--- config.mk ---
export PLATFORM = asap7
export DESIGN_NAME = traffic_conflict_monitor
export DESIGN_NICKNAME = d
export VERILOG_FILES = /design/src/rtl/tl_pkg.sv /design/src/rtl/tl_head_checker.sv /design/src/rtl/traffic_conflict_monitor.sv
export SDC_FILE = /design/constraint.sdc
export NUM_CORES = 1
export LEC_CHECK = 0
export BUFFER_PORTS_ARGS = -buffer_cell BUFx4_ASAP7_75t_R
export CORE_MARGIN = 1
export CORE_UTILIZATION = 58
export CORNER = BC
export CTS_CLUSTER_SIZE = 40
export DETAILED_ROUTE_END_ITERATION = 8
export PLACE_DENSITY = 0.82
export SKIP_CTS_REPAIR_TIMING = 1
export SLEW_MARGIN = 15
export SYNTH_ARGS = -nofsm -noshare
export SYNTH_HDL_FRONTEND = slang
export SYNTH_SLANG_ARGS = --single-unit
export TNS_END_PERCENT = 30
--- constraint.sdc ---
# times in ps, capacitances in fF
create_clock -name clk -period 270 [get_ports clk]
set_input_delay 13.5 -clock clk [delete_from_list [all_inputs] [get_ports clk]]
set_output_delay 13.5 -clock clk [all_outputs]
set_load 5 [all_outputs]
--- src/rtl/tl_pkg.sv ---
// Shared lamp encodings, fault codes and monitor states for the traffic conflict monitor.
package tl_pkg;

    localparam logic [2:0] RED  = 3'b100;
    localparam logic [2:0] YEL  = 3'b010;
    localparam logic [2:0] GRN  = 3'b001;
    localparam logic [2:0] DARK = 3'b000;

    typedef enum logic [2:0] {
        NONE         = 3'd0,
        ILLEGAL      = 3'd1,
        CONFLICT     = 3'd2,
        PED_CONFLICT = 3'd3,
        SEQ          = 3'd4,
        SHORT_YEL    = 3'd5
    } fault_code_t;

    typedef enum logic [1:0] {
        MONITOR = 2'd0,
        FAULT   = 2'd1,
        RECOVER = 2'd2
    } mon_state_t;

    // True for one of the three defined one-hot lamp values.
    function automatic logic is_legal(input logic [2:0] l);
        return (l == RED) || (l == YEL) || (l == GRN);
    endfunction

    // True for a legal lamp value that is not red.
    function automatic logic is_non_red(input logic [2:0] l);
        return is_legal(l) && (l != RED);
    endfunction

endpackage

--- src/rtl/tl_head_checker.sv ---
// Per-head history: previous lamp, consecutive-yellow counter, sequence and short-yellow checks.
module tl_head_checker
    import tl_pkg::*;
#(
    parameter int unsigned MIN_YELLOW = 3
) (
    input  logic       clk,
    input  logic       rst,
    input  logic [2:0] head,
    input  logic       prev_valid,
    input  logic       enable,
    output logic       seq_err,
    output logic       short_yel_err
);

    localparam int unsigned YW = $clog2(MIN_YELLOW + 1);

    logic [2:0]    prev_q;
    logic [YW-1:0] yel_cnt;

    // Track last lamp and saturating yellow run length while monitoring; forget history otherwise.
    always_ff @(posedge clk or negedge rst) begin
        if (!rst) begin
            prev_q  <= RED;
            yel_cnt <= '0;
        end else if (enable) begin
            prev_q <= head;
            if (head == YEL) begin
                if (yel_cnt != YW'(MIN_YELLOW)) begin
                    yel_cnt <= yel_cnt + YW'(1);
                end
            end else begin
                yel_cnt <= '0;
            end
        end else begin
            yel_cnt <= '0;
        end
    end

    // Illegal transitions are only meaningful once a previous monitored value exists.
    always_comb begin
        seq_err       = 1'b0;
        short_yel_err = 1'b0;
        if (enable && prev_valid) begin
            seq_err = ((prev_q == GRN) && (head == RED)) ||
                      ((prev_q == RED) && (head == YEL)) ||
                      ((prev_q == YEL) && (head == GRN));
            short_yel_err = (prev_q == YEL) && (head == RED) &&
                            (yel_cnt < YW'(MIN_YELLOW));
        end
    end

endmodule

--- src/rtl/traffic_conflict_monitor.sv ---
// Safety stage behind traffic_light: checks lamp buses, passes them through one cycle late,
// and on the first fault flashes red until cleared, then holds all-red before resuming.
// Optional macro FAULT_COUNT_EN adds the saturating fault_cnt output.
module traffic_conflict_monitor
    import tl_pkg::*;
#(
    parameter int unsigned MIN_YELLOW  = 3,
    parameter int unsigned FLASH_HALF  = 4,
    parameter int unsigned ALL_RED_CYC = 6
) (
    input  logic       clk,
    input  logic       rst,
    input  logic [2:0] ns,
    input  logic [2:0] ew,
    input  logic [2:0] p_ns,
    input  logic [2:0] p_ew,
    input  logic       fault_clr,
    output logic [2:0] lamp_ns,
    output logic [2:0] lamp_ew,
    output logic [2:0] lamp_p_ns,
    output logic [2:0] lamp_p_ew,
    output logic       fault,
    output logic [2:0] fault_code
`ifdef FAULT_COUNT_EN
    ,
    output logic [7:0] fault_cnt
`endif
);

    localparam int unsigned FLASH_PER = 2 * FLASH_HALF;
    localparam int unsigned CNT_MAX   = (FLASH_PER > ALL_RED_CYC) ? FLASH_PER : ALL_RED_CYC;
    localparam int unsigned CNT_W     = $clog2(CNT_MAX + 1);

    mon_state_t       state;
    mon_state_t       state_nxt;
    fault_code_t      code_c;
    fault_code_t      code_q;
    logic [CNT_W-1:0] cnt;
    logic [CNT_W-1:0] flash_nxt_c;
    logic [2:0]       flash_lamp_c;
    logic             rec_done_c;
    logic             prev_valid;
    logic             chk_en_c;
    logic             ns_seq_c;
    logic             ns_short_c;
    logic             ew_seq_c;
    logic             ew_short_c;

    assign chk_en_c   = (state == MONITOR);
    assign fault_code = code_q;

    tl_head_checker #(.MIN_YELLOW(MIN_YELLOW)) u_ns_chk (
        .clk           (clk),
        .rst           (rst),
        .head          (ns),
        .prev_valid    (prev_valid),
        .enable        (chk_en_c),
        .seq_err       (ns_seq_c),
        .short_yel_err (ns_short_c)
    );

    tl_head_checker #(.MIN_YELLOW(MIN_YELLOW)) u_ew_chk (
        .clk           (clk),
        .rst           (rst),
        .head          (ew),
        .prev_valid    (prev_valid),
        .enable        (chk_en_c),
        .seq_err       (ew_seq_c),
        .short_yel_err (ew_short_c)
    );

    // Priority encode of all checks; lowest code wins.
    always_comb begin
        code_c = NONE;
        if (!is_legal(ns) || !is_legal(ew) || !is_legal(p_ns) || !is_legal(p_ew)) begin
            code_c = ILLEGAL;
        end else if (is_non_red(ns) && is_non_red(ew)) begin
            code_c = CONFLICT;
        end else if ((is_non_red(p_ns) && is_non_red(ew)) ||
                     (is_non_red(p_ew) && is_non_red(ns))) begin
            code_c = PED_CONFLICT;
        end else if (ns_seq_c || ew_seq_c) begin
            code_c = SEQ;
        end else if (ns_short_c || ew_short_c) begin
            code_c = SHORT_YEL;
        end
    end

    // Flash phase counter wraps over one full on/off period; recover ends after its last cycle.
    always_comb begin
        flash_nxt_c  = (cnt == CNT_W'(FLASH_PER - 1)) ? '0 : cnt + CNT_W'(1);
        flash_lamp_c = (flash_nxt_c < CNT_W'(FLASH_HALF)) ? RED : DARK;
        rec_done_c   = (cnt == CNT_W'(ALL_RED_CYC - 1));
    end

    // Next-state logic.
    always_comb begin
        state_nxt = state;
        case (state)
            MONITOR: if (code_c != NONE) state_nxt = FAULT;
            FAULT:   if (fault_clr)      state_nxt = RECOVER;
            RECOVER: if (rec_done_c)     state_nxt = MONITOR;
            default: state_nxt = MONITOR;
        endcase
    end

    // State register.
    always_ff @(posedge clk or negedge rst) begin
        if (!rst) begin
            state <= MONITOR;
        end else begin
            state <= state_nxt;
        end
    end

    // Registered lamp drive, fault flag/code, phase counter and history-valid flag.
    always_ff @(posedge clk or negedge rst) begin
        if (!rst) begin
            lamp_ns    <= RED;
            lamp_ew    <= RED;
            lamp_p_ns  <= RED;
            lamp_p_ew  <= RED;
            fault      <= 1'b0;
            code_q     <= NONE;
            cnt        <= '0;
            prev_valid <= 1'b0;
        end else begin
            case (state)
                MONITOR: begin
                    if (code_c != NONE) begin
                        // Offending inputs never reach the lamps; flash starts with red.
                        fault     <= 1'b1;
                        code_q    <= code_c;
                        cnt       <= '0;
                        lamp_ns   <= RED;
                        lamp_ew   <= RED;
                        lamp_p_ns <= RED;
                        lamp_p_ew <= RED;
                    end else begin
                        lamp_ns    <= ns;
                        lamp_ew    <= ew;
                        lamp_p_ns  <= p_ns;
                        lamp_p_ew  <= p_ew;
                        prev_valid <= 1'b1;
                    end
                end
                FAULT: begin
                    lamp_p_ns <= RED;
                    lamp_p_ew <= RED;
                    if (fault_clr) begin
                        fault   <= 1'b0;
                        cnt     <= '0;
                        lamp_ns <= RED;
                        lamp_ew <= RED;
                    end else begin
                        cnt     <= flash_nxt_c;
                        lamp_ns <= flash_lamp_c;
                        lamp_ew <= flash_lamp_c;
                    end
                end
                RECOVER: begin
                    // Lamps stay red through the exit edge so unchecked inputs are never driven.
                    lamp_ns   <= RED;
                    lamp_ew   <= RED;
                    lamp_p_ns <= RED;
                    lamp_p_ew <= RED;
                    if (rec_done_c) begin
                        code_q     <= NONE;
                        prev_valid <= 1'b0;
                        cnt        <= '0;
                    end else begin
                        cnt <= cnt + CNT_W'(1);
                    end
                end
                default: ;
            endcase
        end
    end

`ifdef FAULT_COUNT_EN
    // Saturating count of MONITOR->FAULT entries; only reset clears it.
    always_ff @(posedge clk or negedge rst) begin
        if (!rst) begin
            fault_cnt <= '0;
        end else if ((state == MONITOR) && (code_c != NONE) && (fault_cnt != 8'hFF)) begin
            fault_cnt <= fault_cnt + 8'd1;
        end
    end
`endif

endmodule

==> results.yml, run 1 <==
status:
  outcome: "completed"
sta:
  clock.fmax_mhz: 4481
  fin_ws_ps: 46.84
  tns_ps: 0
  period_needed_ps: 223.2
  clock-skew-final_ps: 3.183
  setup_violations: 0
  hold_viol: 0
  rsz0062_at_grt: "no"
  slew_violations: 0
  tightest_slew_ps: 86.99
  period_share: 0.8265
  relSlewSlack: 0.7282
place:
  port_buffers: 30
  hpwl_um: 448.7
  dpl_worst_slack_ps: 52.35
  gp_congestion: 0.5206
synthesis:
  synth_largest_area_cell: "DFFASRHQNx1"
  synth_cell_types: 34
  netlist.area_leader.share: 0.4227
  syn_area_per_cell_um2: 0.1351
  ys_top_cells_by_count: "INVx1 (43), DFFASRHQNx1 (33), AND3x1 (15)"
  synthFlopType: "DFFASRHQNx1"
  synth_cells: 219
  synth.most_common_cell: "INVx1"
  ys_seq_area_frac: 0.4227
  synth_area_leaders: "DFFASRHQNx1 (42%), INVx1 (6.4%), AND3x1 (4.4%)"
  synth-seq-cells: 33
  syn-cell-area_um2: 29.60
  async_flop_share: 1.000
  yosysWarnings: 1
global_routing:
  grt_max_degree: 34
  grt_pass1_wl_um: 962
  track_usage: 0.08873
  grt_pass1_vias: 2123
  gr-total-overflow: 0
drt:
  final_antenna_net_count: 0
  wl_per_cell_um: 1.775
  drt_iter0_markers: 45
  viasPerCell: 6.723
  dr_wl_m4_um: 74
  routedLengthm2_um: 214
  num_vias: 2326
  drtPass1Iterations: 3
  remaining_drc_errors: 0
  highest_layer: "M5"
  wl_um: 614
  m3WireLength_um: 302
floorplan:
  dieArea_um2: 83.59
  io_pins: 31
  row_count: 26
  start_util: 0.5960
  die_w_um: 9.143
  core_um2: 49.66
  die_h_um: 9.143
pwr:
  p_int_mw: 0.4402
  pwr-share-seq: 0.320
  power.clock.fraction: 0.196
  p_per_area_nw_per_um2: 20350
  ir_worst_vdd_mv: 5.255
  net-switching-power_mw: 0.3015
  swShare: 0.4064
  power_frac_comb: 0.484
  leakage_nw: 19.11
setup_path:
  critPathKind: "reg2reg"
  critPathMaxFanout: 5
  cp-end-kind: "register"
  start_kind: "register"
  critPathRequiredTime_ps: 295
  arrival_ps: 248
cts:
  clk_latency_ps: 38
  clock_path_buffers: 2
  htree_levels: 2
  cts-root-buf: "BUFx2"
  clkTransAtPathRegs_ps: 23
  cts_tree: "done"
  clock-sinks: 33
  numCtsBuffers: 5
flow_run:
  timing.max_cap.violations: 0
finish:
  fillers: 283
  drive_above_1_share: 0.3129
  syn_to_final_growth_pct: 23.15
  diodes: 0
  fin_nets: 308
worst_hold_path:
  hp-class: "in2reg"
## cell type report
cell class                 count  area, um2  share of cell area
clock buffer                   8     0.9477             0.02600
inverter                      43      1.881             0.05160
multi-input combinational    130      13.81              0.3788
sequential                    33      12.51              0.3432
tap                           52      1.516             0.04160
tie                           33      1.443             0.03960
timing repair buffer          47      4.345              0.1192
## critical path, stage by stage (launching register included)
cell         delay (ps)
DFFASRHQNx1          45
AND2x2               20
AND2x2               16
AND2x2               14
AO32x1               32
OR4x2                41
NAND2x2              17
AO33x2               25
## cells by family (layout without fill, tap and decap cells)
group,Yosys count,after routing,share of synthesized area
simple gates,66,66,0.2074
compound gates,59,59,0.2315
buf+inv,55,98,0.1094
flops,33,33,0.4227
xor+xnor,5,5,0.02759
other cells,1,33,0.001478
## layout by cell type, fill, tap and decap left out, types with 5 or more instances in the layout
master       Yosys  layout
OR3x1           10      10
AND4x1           5       5
INVx1           43      43
AO21x1          13      13
OAI21x1          9       9
NAND2x1          9       9
AOI21x1          5       5
BUFx2            5      19
NOR2x1           5       5
AO32x1          11      11
BUFx4            0      30
DFFASRHQNx1     33      33
TIEHIx1          1      33
OA211x2          7       7
AND2x2           9       9
AND3x1          15      15
## final timing paths
check / cells after the start / from / to / slack, ps
hold reg to reg: 1 / u_ns_chk.yel_cnt[0] / u_ns_chk.yel_cnt[1] / 43
setup reg to reg: 7 / state[0] / fault_code[2] / 47
max in group asynchronous: 5 / rst / cnt[3] / 202
hold / removal: 3 / p_ew[1] / lamp_p_ew[1] / 4
min in group asynchronous: 4 / rst / u_ns_chk.prev_q[2] / 7
setup / recovery: 7 / state[0] / fault_code[2] / 47
## through the flow
step	hold slack, ps	instance area (um2)	std cells	utilization	power (mW)
3_3_place_gp	26.53	34.48	324	0.6944	0.5897
6_report	4.460	36.45	346	0.7340	0.7417
5_1_grt	3.085	36.45	346	0.7340	0.7631
2_1_floorplan	-12.29	31.00	251	-	0.5425
4_1_cts	-15.56	35.43	332	0.7134	0.7368
3_5_place_dp	26.06	34.48	324	0.6944	0.5931
## per-layer routing
| metal | vias to the layer above | track usage |
|---|---|---|
| M6 | 0 | 0 |
| M5 | 0 | 0.03203 |
| M7 | - | 0 |
| M3 | 191 | 0.1762 |
| M2 | 1243 | 0.1990 |
| M1 | 865 | - |
| M4 | 27 | 0.02538 |
## power groups by stage
| stage | clock network, mW | registers (mW) | logic, mW |
|---|---|---|---|
| floorplan | 0 | 0.239 | 0.303 |
| global placement | 0 | 0.241 | 0.349 |
| detailed placement | 0 | 0.242 | 0.352 |
| CTS | 0.148 | 0.237 | 0.352 |
| global route | 0.151 | 0.240 | 0.373 |
| finish | 0.146 | 0.237 | 0.359 |
## registers in the layout, indices dropped and copies added (netlist names)
signal	cells
lamp_ew	3
prev_valid	1
lamp_p_ns	3
u_ns_chk.yel_cnt	2
state	2
cnt	4
lamp_p_ew	3
lamp_ns	3
u_ew_chk.yel_cnt	2
u_ew_chk.prev_q	3
u_ns_chk.prev_q	3
fault	1
fault_code	3
(Power assumes the default switching activity.)
==> inputs of run 2 (changes only) <==
- CORE_UTILIZATION: 58 -> 52
- PLACE_DENSITY: 0.82 -> 0.77
- clock period: 270 -> 190 ps (I/O delays scaled with it)
==> results.yml, run 2 (synthesis results as in run 1) <==
setup_path:
  r2r_end: "cnt[2]"
  critPathKind: "reg2reg"
  critPathRequiredTime_ps: 216
  start_kind: "register"
  arrival_ps: 238
  rr_startpoint: "state[1]"
  cp-end-kind: "register"
  critPathMaxFanout: 5
  r2r_cells: 7
  r2r_slack_ps: -22
status:
  violations: "setup timing"
  outcome: "complete, but fails checks"
worst_hold_path:
  worstHoldStart: "fault_clr"
  whs_path_depth: 3
  min_to: "state[1]"
  hp-class: "in2reg"
global_routing:
  grt_pass1_vias: 2267
  track_usage: 0.08884
  grt_pass1_wl_um: 1014
  gr-total-overflow: 0
  grt_max_degree: 34
pwr:
  leakage_nw: 21.43
  p_per_area_nw_per_um2: 27910
  ir_worst_vdd_mv: 6.597
place:
  dpl_worst_slack_ps: -16.81
  gp_congestion: 0.5248
  hpwl_um: 478.6
  port_buffers: 30
drt:
  num_vias: 2482
  final_antenna_net_count: 0
  wl_um: 639
  remaining_drc_errors: 0
  viasPerCell: 6.601
  wl_per_cell_um: 1.699
  drt_iter0_markers: 42
  drtPass1Iterations: 4
floorplan:
  dieArea_um2: 91.09
  die_w_um: 9.544
  core_um2: 54.72
  row_count: 27
  start_util: 0.5409
  io_pins: 31
  die_h_um: 9.544
cts:
  clkTransAtPathRegs_ps: 25
  numCtsBuffers: 5
  clock-sinks: 33
  cts_tree: "done"
  clk_latency_ps: 39
  htree_levels: 2
  cts-root-buf: "BUFx2"
  clock_path_buffers: 2
sta:
  tightest_slew_ps: 92.81
  period_needed_ps: 212.5
  slew_violations: 0
  clock-skew-final_ps: 4.236
  period_share: 1.118
  clock.fmax_mhz: 4706
  rsz0062_at_grt: "yes"
  hold_viol: 0
  fin_ws_ps: -22.47
  tns_ps: -345.8
  relSlewSlack: 0.7100
  setup_violations: 21
finish:
  top_register: "cnt"
  drive_above_1_share: 0.3727
  syn_to_final_growth_pct: 31.18
  diodes: 0
  fin_nets: 336
  final_cell_mix: "INVx1 (43), DFFASRHQNx1 (33), TIEHIx1 (33)"
  final_common_cell: "INVx1"
  largest_reg_flops: 4
flow_run:
  timing.max_cap.violations: 0
[run 2: cell type report]
class                           count  area, um2
Timing Repair Buffer               75      6.809
Fill cell                         296      15.89
Clock inverter                      1    0.07290
Multi-Input combinational cell    130      13.92
Inverter                           43      1.881
Sequential cell                    33      12.51
Clock buffer                        7     0.6124
Tap cell                           54      1.575
Tie cell                           33      1.443
[run 2: worst max-delay path by stage]
stage | startpoint | to | slack, ps | cells past startpoint
global placement | u_ns_chk.prev_q[1] | cnt[2] | -15 | 7
CTS | state[1] | cnt[2] | -21 | 7
detailed placement | state[1] | cnt[2] | -17 | 7
global route | state[1] | cnt[2] | -26 | 7
floorplan | state[1] | fault_code[2] | -36 | 7
finish | state[1] | cnt[2] | -22 | 7
[run 2: layer usage]
metal  global-route usage  up-vias  routed length (um)
M6                      0        0                   0
M1                      -      921                   -
M3                 0.1831      210                 322
M5                0.03359        0                  29
M4                0.02526       35                  75
M2                 0.1909     1316                 210
M7                      0        -                   0
[run 2: report_power, final]
part	switching, mW	total, mW	internal (mW)
clock	0.0933	0.162	0.0685
combinational	0.313	0.594	0.281
sequential	0.0423	0.328	0.285
[run 2: critical path: stages, from the launching register on]
cell and delay, ps:
DFFASRHQNx1 46, AND2x2 19, AND2x4 14, AND2x4 12, AO32x1 30, OR4x2 41, OA21x2 25, OAI21x1 10
[run 2: per-stage QoR]
stage / instance area (um2) / total power [mW] / hold WS, ps / cells / utilization
global route: 38.83 / 1.118 / 0.07822 / 376 / 0.7096
finish: 38.83 / 1.084 / 0.6013 / 376 / 0.7096
global placement: 37.19 / 0.9119 / 22.30 / 355 / 0.6797
CTS: 37.88 / 1.074 / -19.48 / 363 / 0.6922
detailed placement: 37.19 / 0.9184 / 22.76 / 355 / 0.6797
floorplan: 31.11 / 0.7744 / -16.29 / 251 / -
==> inputs of run 3 (changes only) <==
- ABC_AREA: default -> 1
- CORE_UTILIZATION: 52 -> 53
- PLACE_DENSITY: 0.77 -> 0.78
==> results.yml, run 3 <==
floorplan:
  io_pins: 31
  core_um2: 58.38
  start_util: 0.5487
  die_w_um: 9.774
  die_h_um: 9.774
  row_count: 28
  dieArea_um2: 95.53
global_routing:
  track_usage: 0.07887
  gr-total-overflow: 0
  grt_max_degree: 34
  grt_pass1_wl_um: 991
  grt_pass1_vias: 2214
cts:
  htree_levels: 2
  cts-root-buf: "BUFx2"
  clk_latency_ps: 38
  clkTransAtPathRegs_ps: 23
  numCtsBuffers: 5
  clock-sinks: 33
  cts_tree: "done"
  clock_path_buffers: 2
drt:
  viasPerCell: 5.871
  drtPass1Iterations: 4
  remaining_drc_errors: 0
  highest_layer: "M5"
  drt_iter0_markers: 53
  dr_wl_m4_um: 70
  m3WireLength_um: 296
  num_vias: 2407
  routedLengthm2_um: 226
  final_antenna_net_count: 0
  wl_um: 605
  wl_per_cell_um: 1.476
place:
  hpwl_um: 472.9
  gp_congestion: 0.5588
  dp.cells: 388
  port_buffers: 30
setup_path:
  cp_slowest_cell: "DFFASRHQNx1"
  critPathKind: "reg2reg"
  startpoint: "u_ew_chk.prev_q[0]"
  cp-end-kind: "register"
  cpPeakStageDelay_ps: 55
  critPathRequiredTime_ps: 214
  cp_cell_sequence: "INVx1 > NOR3x1 > NAND2x2 > NAND2x1 > NOR2x1 > NAND2x2 > NOR2x1 > OAI21x1 > OAI21x1 > BUFx3 > NAND2x1"
  critPathMaxFanout: 6
  arrival_ps: 250
  rr_startpoint: "u_ew_chk.prev_q[0]"
  start_kind: "register"
synthesis:
  synth_largest_area_cell: "DFFASRHQNx1"
  synth_cell_types: 26
  netlist.area_leader.share: 0.3905
  ys_seq_area_frac: 0.3905
  synth_area_leaders: "DFFASRHQNx1 (39%), NAND2x1 (7.6%), INVx1 (7.1%)"
  synth-seq-cells: 33
  async_flop_share: 1.000
  synthFlopType: "DFFASRHQNx1"
  syn_area_per_cell_um2: 0.1302
  synth.most_common_cell: "INVx1"
  synth_cells: 246
  yosysWarnings: 1
  ys_top_cells_by_count: "INVx1 (52), DFFASRHQNx1 (33), NAND2x1 (28)"
  syn-cell-area_um2: 32.03
status:
  outcome: "complete, but fails checks"
  violations: "setup timing"
finish:
  largest_reg_flops: 4
  top_register: "cnt"
  syn_to_final_growth_pct: 32.23
  final_cells: 410
  fin_nets: 368
  diodes: 0
  drive_above_1_share: 0.3107
  final_cell_mix: "INVx1 (52), DFFASRHQNx1 (33), TIEHIx1 (33)"
  final_common_cell: "INVx1"
sta:
  setup_violations: 22
  tightest_slew_ps: 88.87
  rsz0062_at_grt: "yes"
  clock.fmax_mhz: 4423
  tns_ps: -656.6
  hold_viol: 0
  period_needed_ps: 226.1
  clock-skew-final_ps: 3.299
  period_share: 1.190
  slew_violations: 0
  fin_ws_ps: -36.11
  relSlewSlack: 0.7223
  whs_ps: 0.8820
pwr:
  p_per_area_nw_per_um2: 28860
  ir_worst_vdd_mv: 6.791
  leakage_nw: 22.59
  power_mw: 1.222
worst_hold_path:
  hp-class: "in2reg"
  worstHoldStart: "p_ew[1]"
flow_run:
  timing.max_cap.violations: 0
[run 3: final timing paths]
check / to / slack (ps) / cells after the start
worst max-delay path: state[0] / -36 / 11
worst min-delay path: lamp_p_ew[1] / 0.9 / 4
worst max register to register: state[0] / -36 / 11
worst min register to register: fault / 38 / 1
max in group asynchronous: cnt[0] / 124 / 5
min in group asynchronous: lamp_p_ew[2] / 4 / 4
[run 3: critical path, delay by kind of cell (launching register included)]
family                 cells  cell delay, ps
AOI/OAI and AO/OA          2              41
buffers and inverters      2              37
and+or+nand+nor            7              78
DFF                        1              55
[run 3: report_power, final]
group | leakage [nW] | total [mW] | switching [mW] | internal, mW
Combinational | 18.3 | 0.679 | 0.383 | 0.296
Sequential | 3.59 | 0.343 | 0.0553 | 0.288
Clock | 0.718 | 0.201 | 0.0881 | 0.113
Total | 22.6 | 1.22 | 0.526 | 0.696
[run 3: metal layers]
| metal | GRT usage | vias to the layer above |
|---|---|---|
| M4 | 0.03142 | 14 |
| M1 | - | 961 |
| M7 | 0 | - |
| M5 | 0.01790 | 0 |
| M6 | 0 | 0 |
| M2 | 0.1868 | 1297 |
| M3 | 0.1500 | 135 |
[run 3: final cells by class]
type,instances,area [um2]
Clock buffer,8,0.9040
Inverter,57,2.595
Tap cell,56,1.633
Sequential cell,33,12.51
Multi-Input combinational cell,152,16.72
Timing Repair Buffer,71,6.546
Tie cell,33,1.443
Fill cell,312,16.02
[run 3: cells by family (layout without fill, tap and decap cells)]
group                  Yosys count  after routing  share of synthesized area
AND/OR/NAND/NOR                 92             92                     0.3091
other                            1             33                   0.001365
flip-flops                      33             33                     0.3905
XOR/XNOR                         2              2                    0.01001
buffers and inverters           60            136                    0.08785
AO/OA/AOI/OAI                   58             58                     0.2012
[run 3: through the flow]
| stage | worst slack [ps] | cell area, um2 | util |
|---|---|---|---|
| floorplan | -23.09 | 33.49 | - |
| global placement | -28.01 | 40.33 | 0.6908 |
| detailed placement | -32.96 | 40.33 | 0.6908 |
| CTS | -36.18 | 41.23 | 0.7063 |
| global route | -42.31 | 42.35 | 0.7255 |
| finish | -36.11 | 42.35 | 0.7255 |
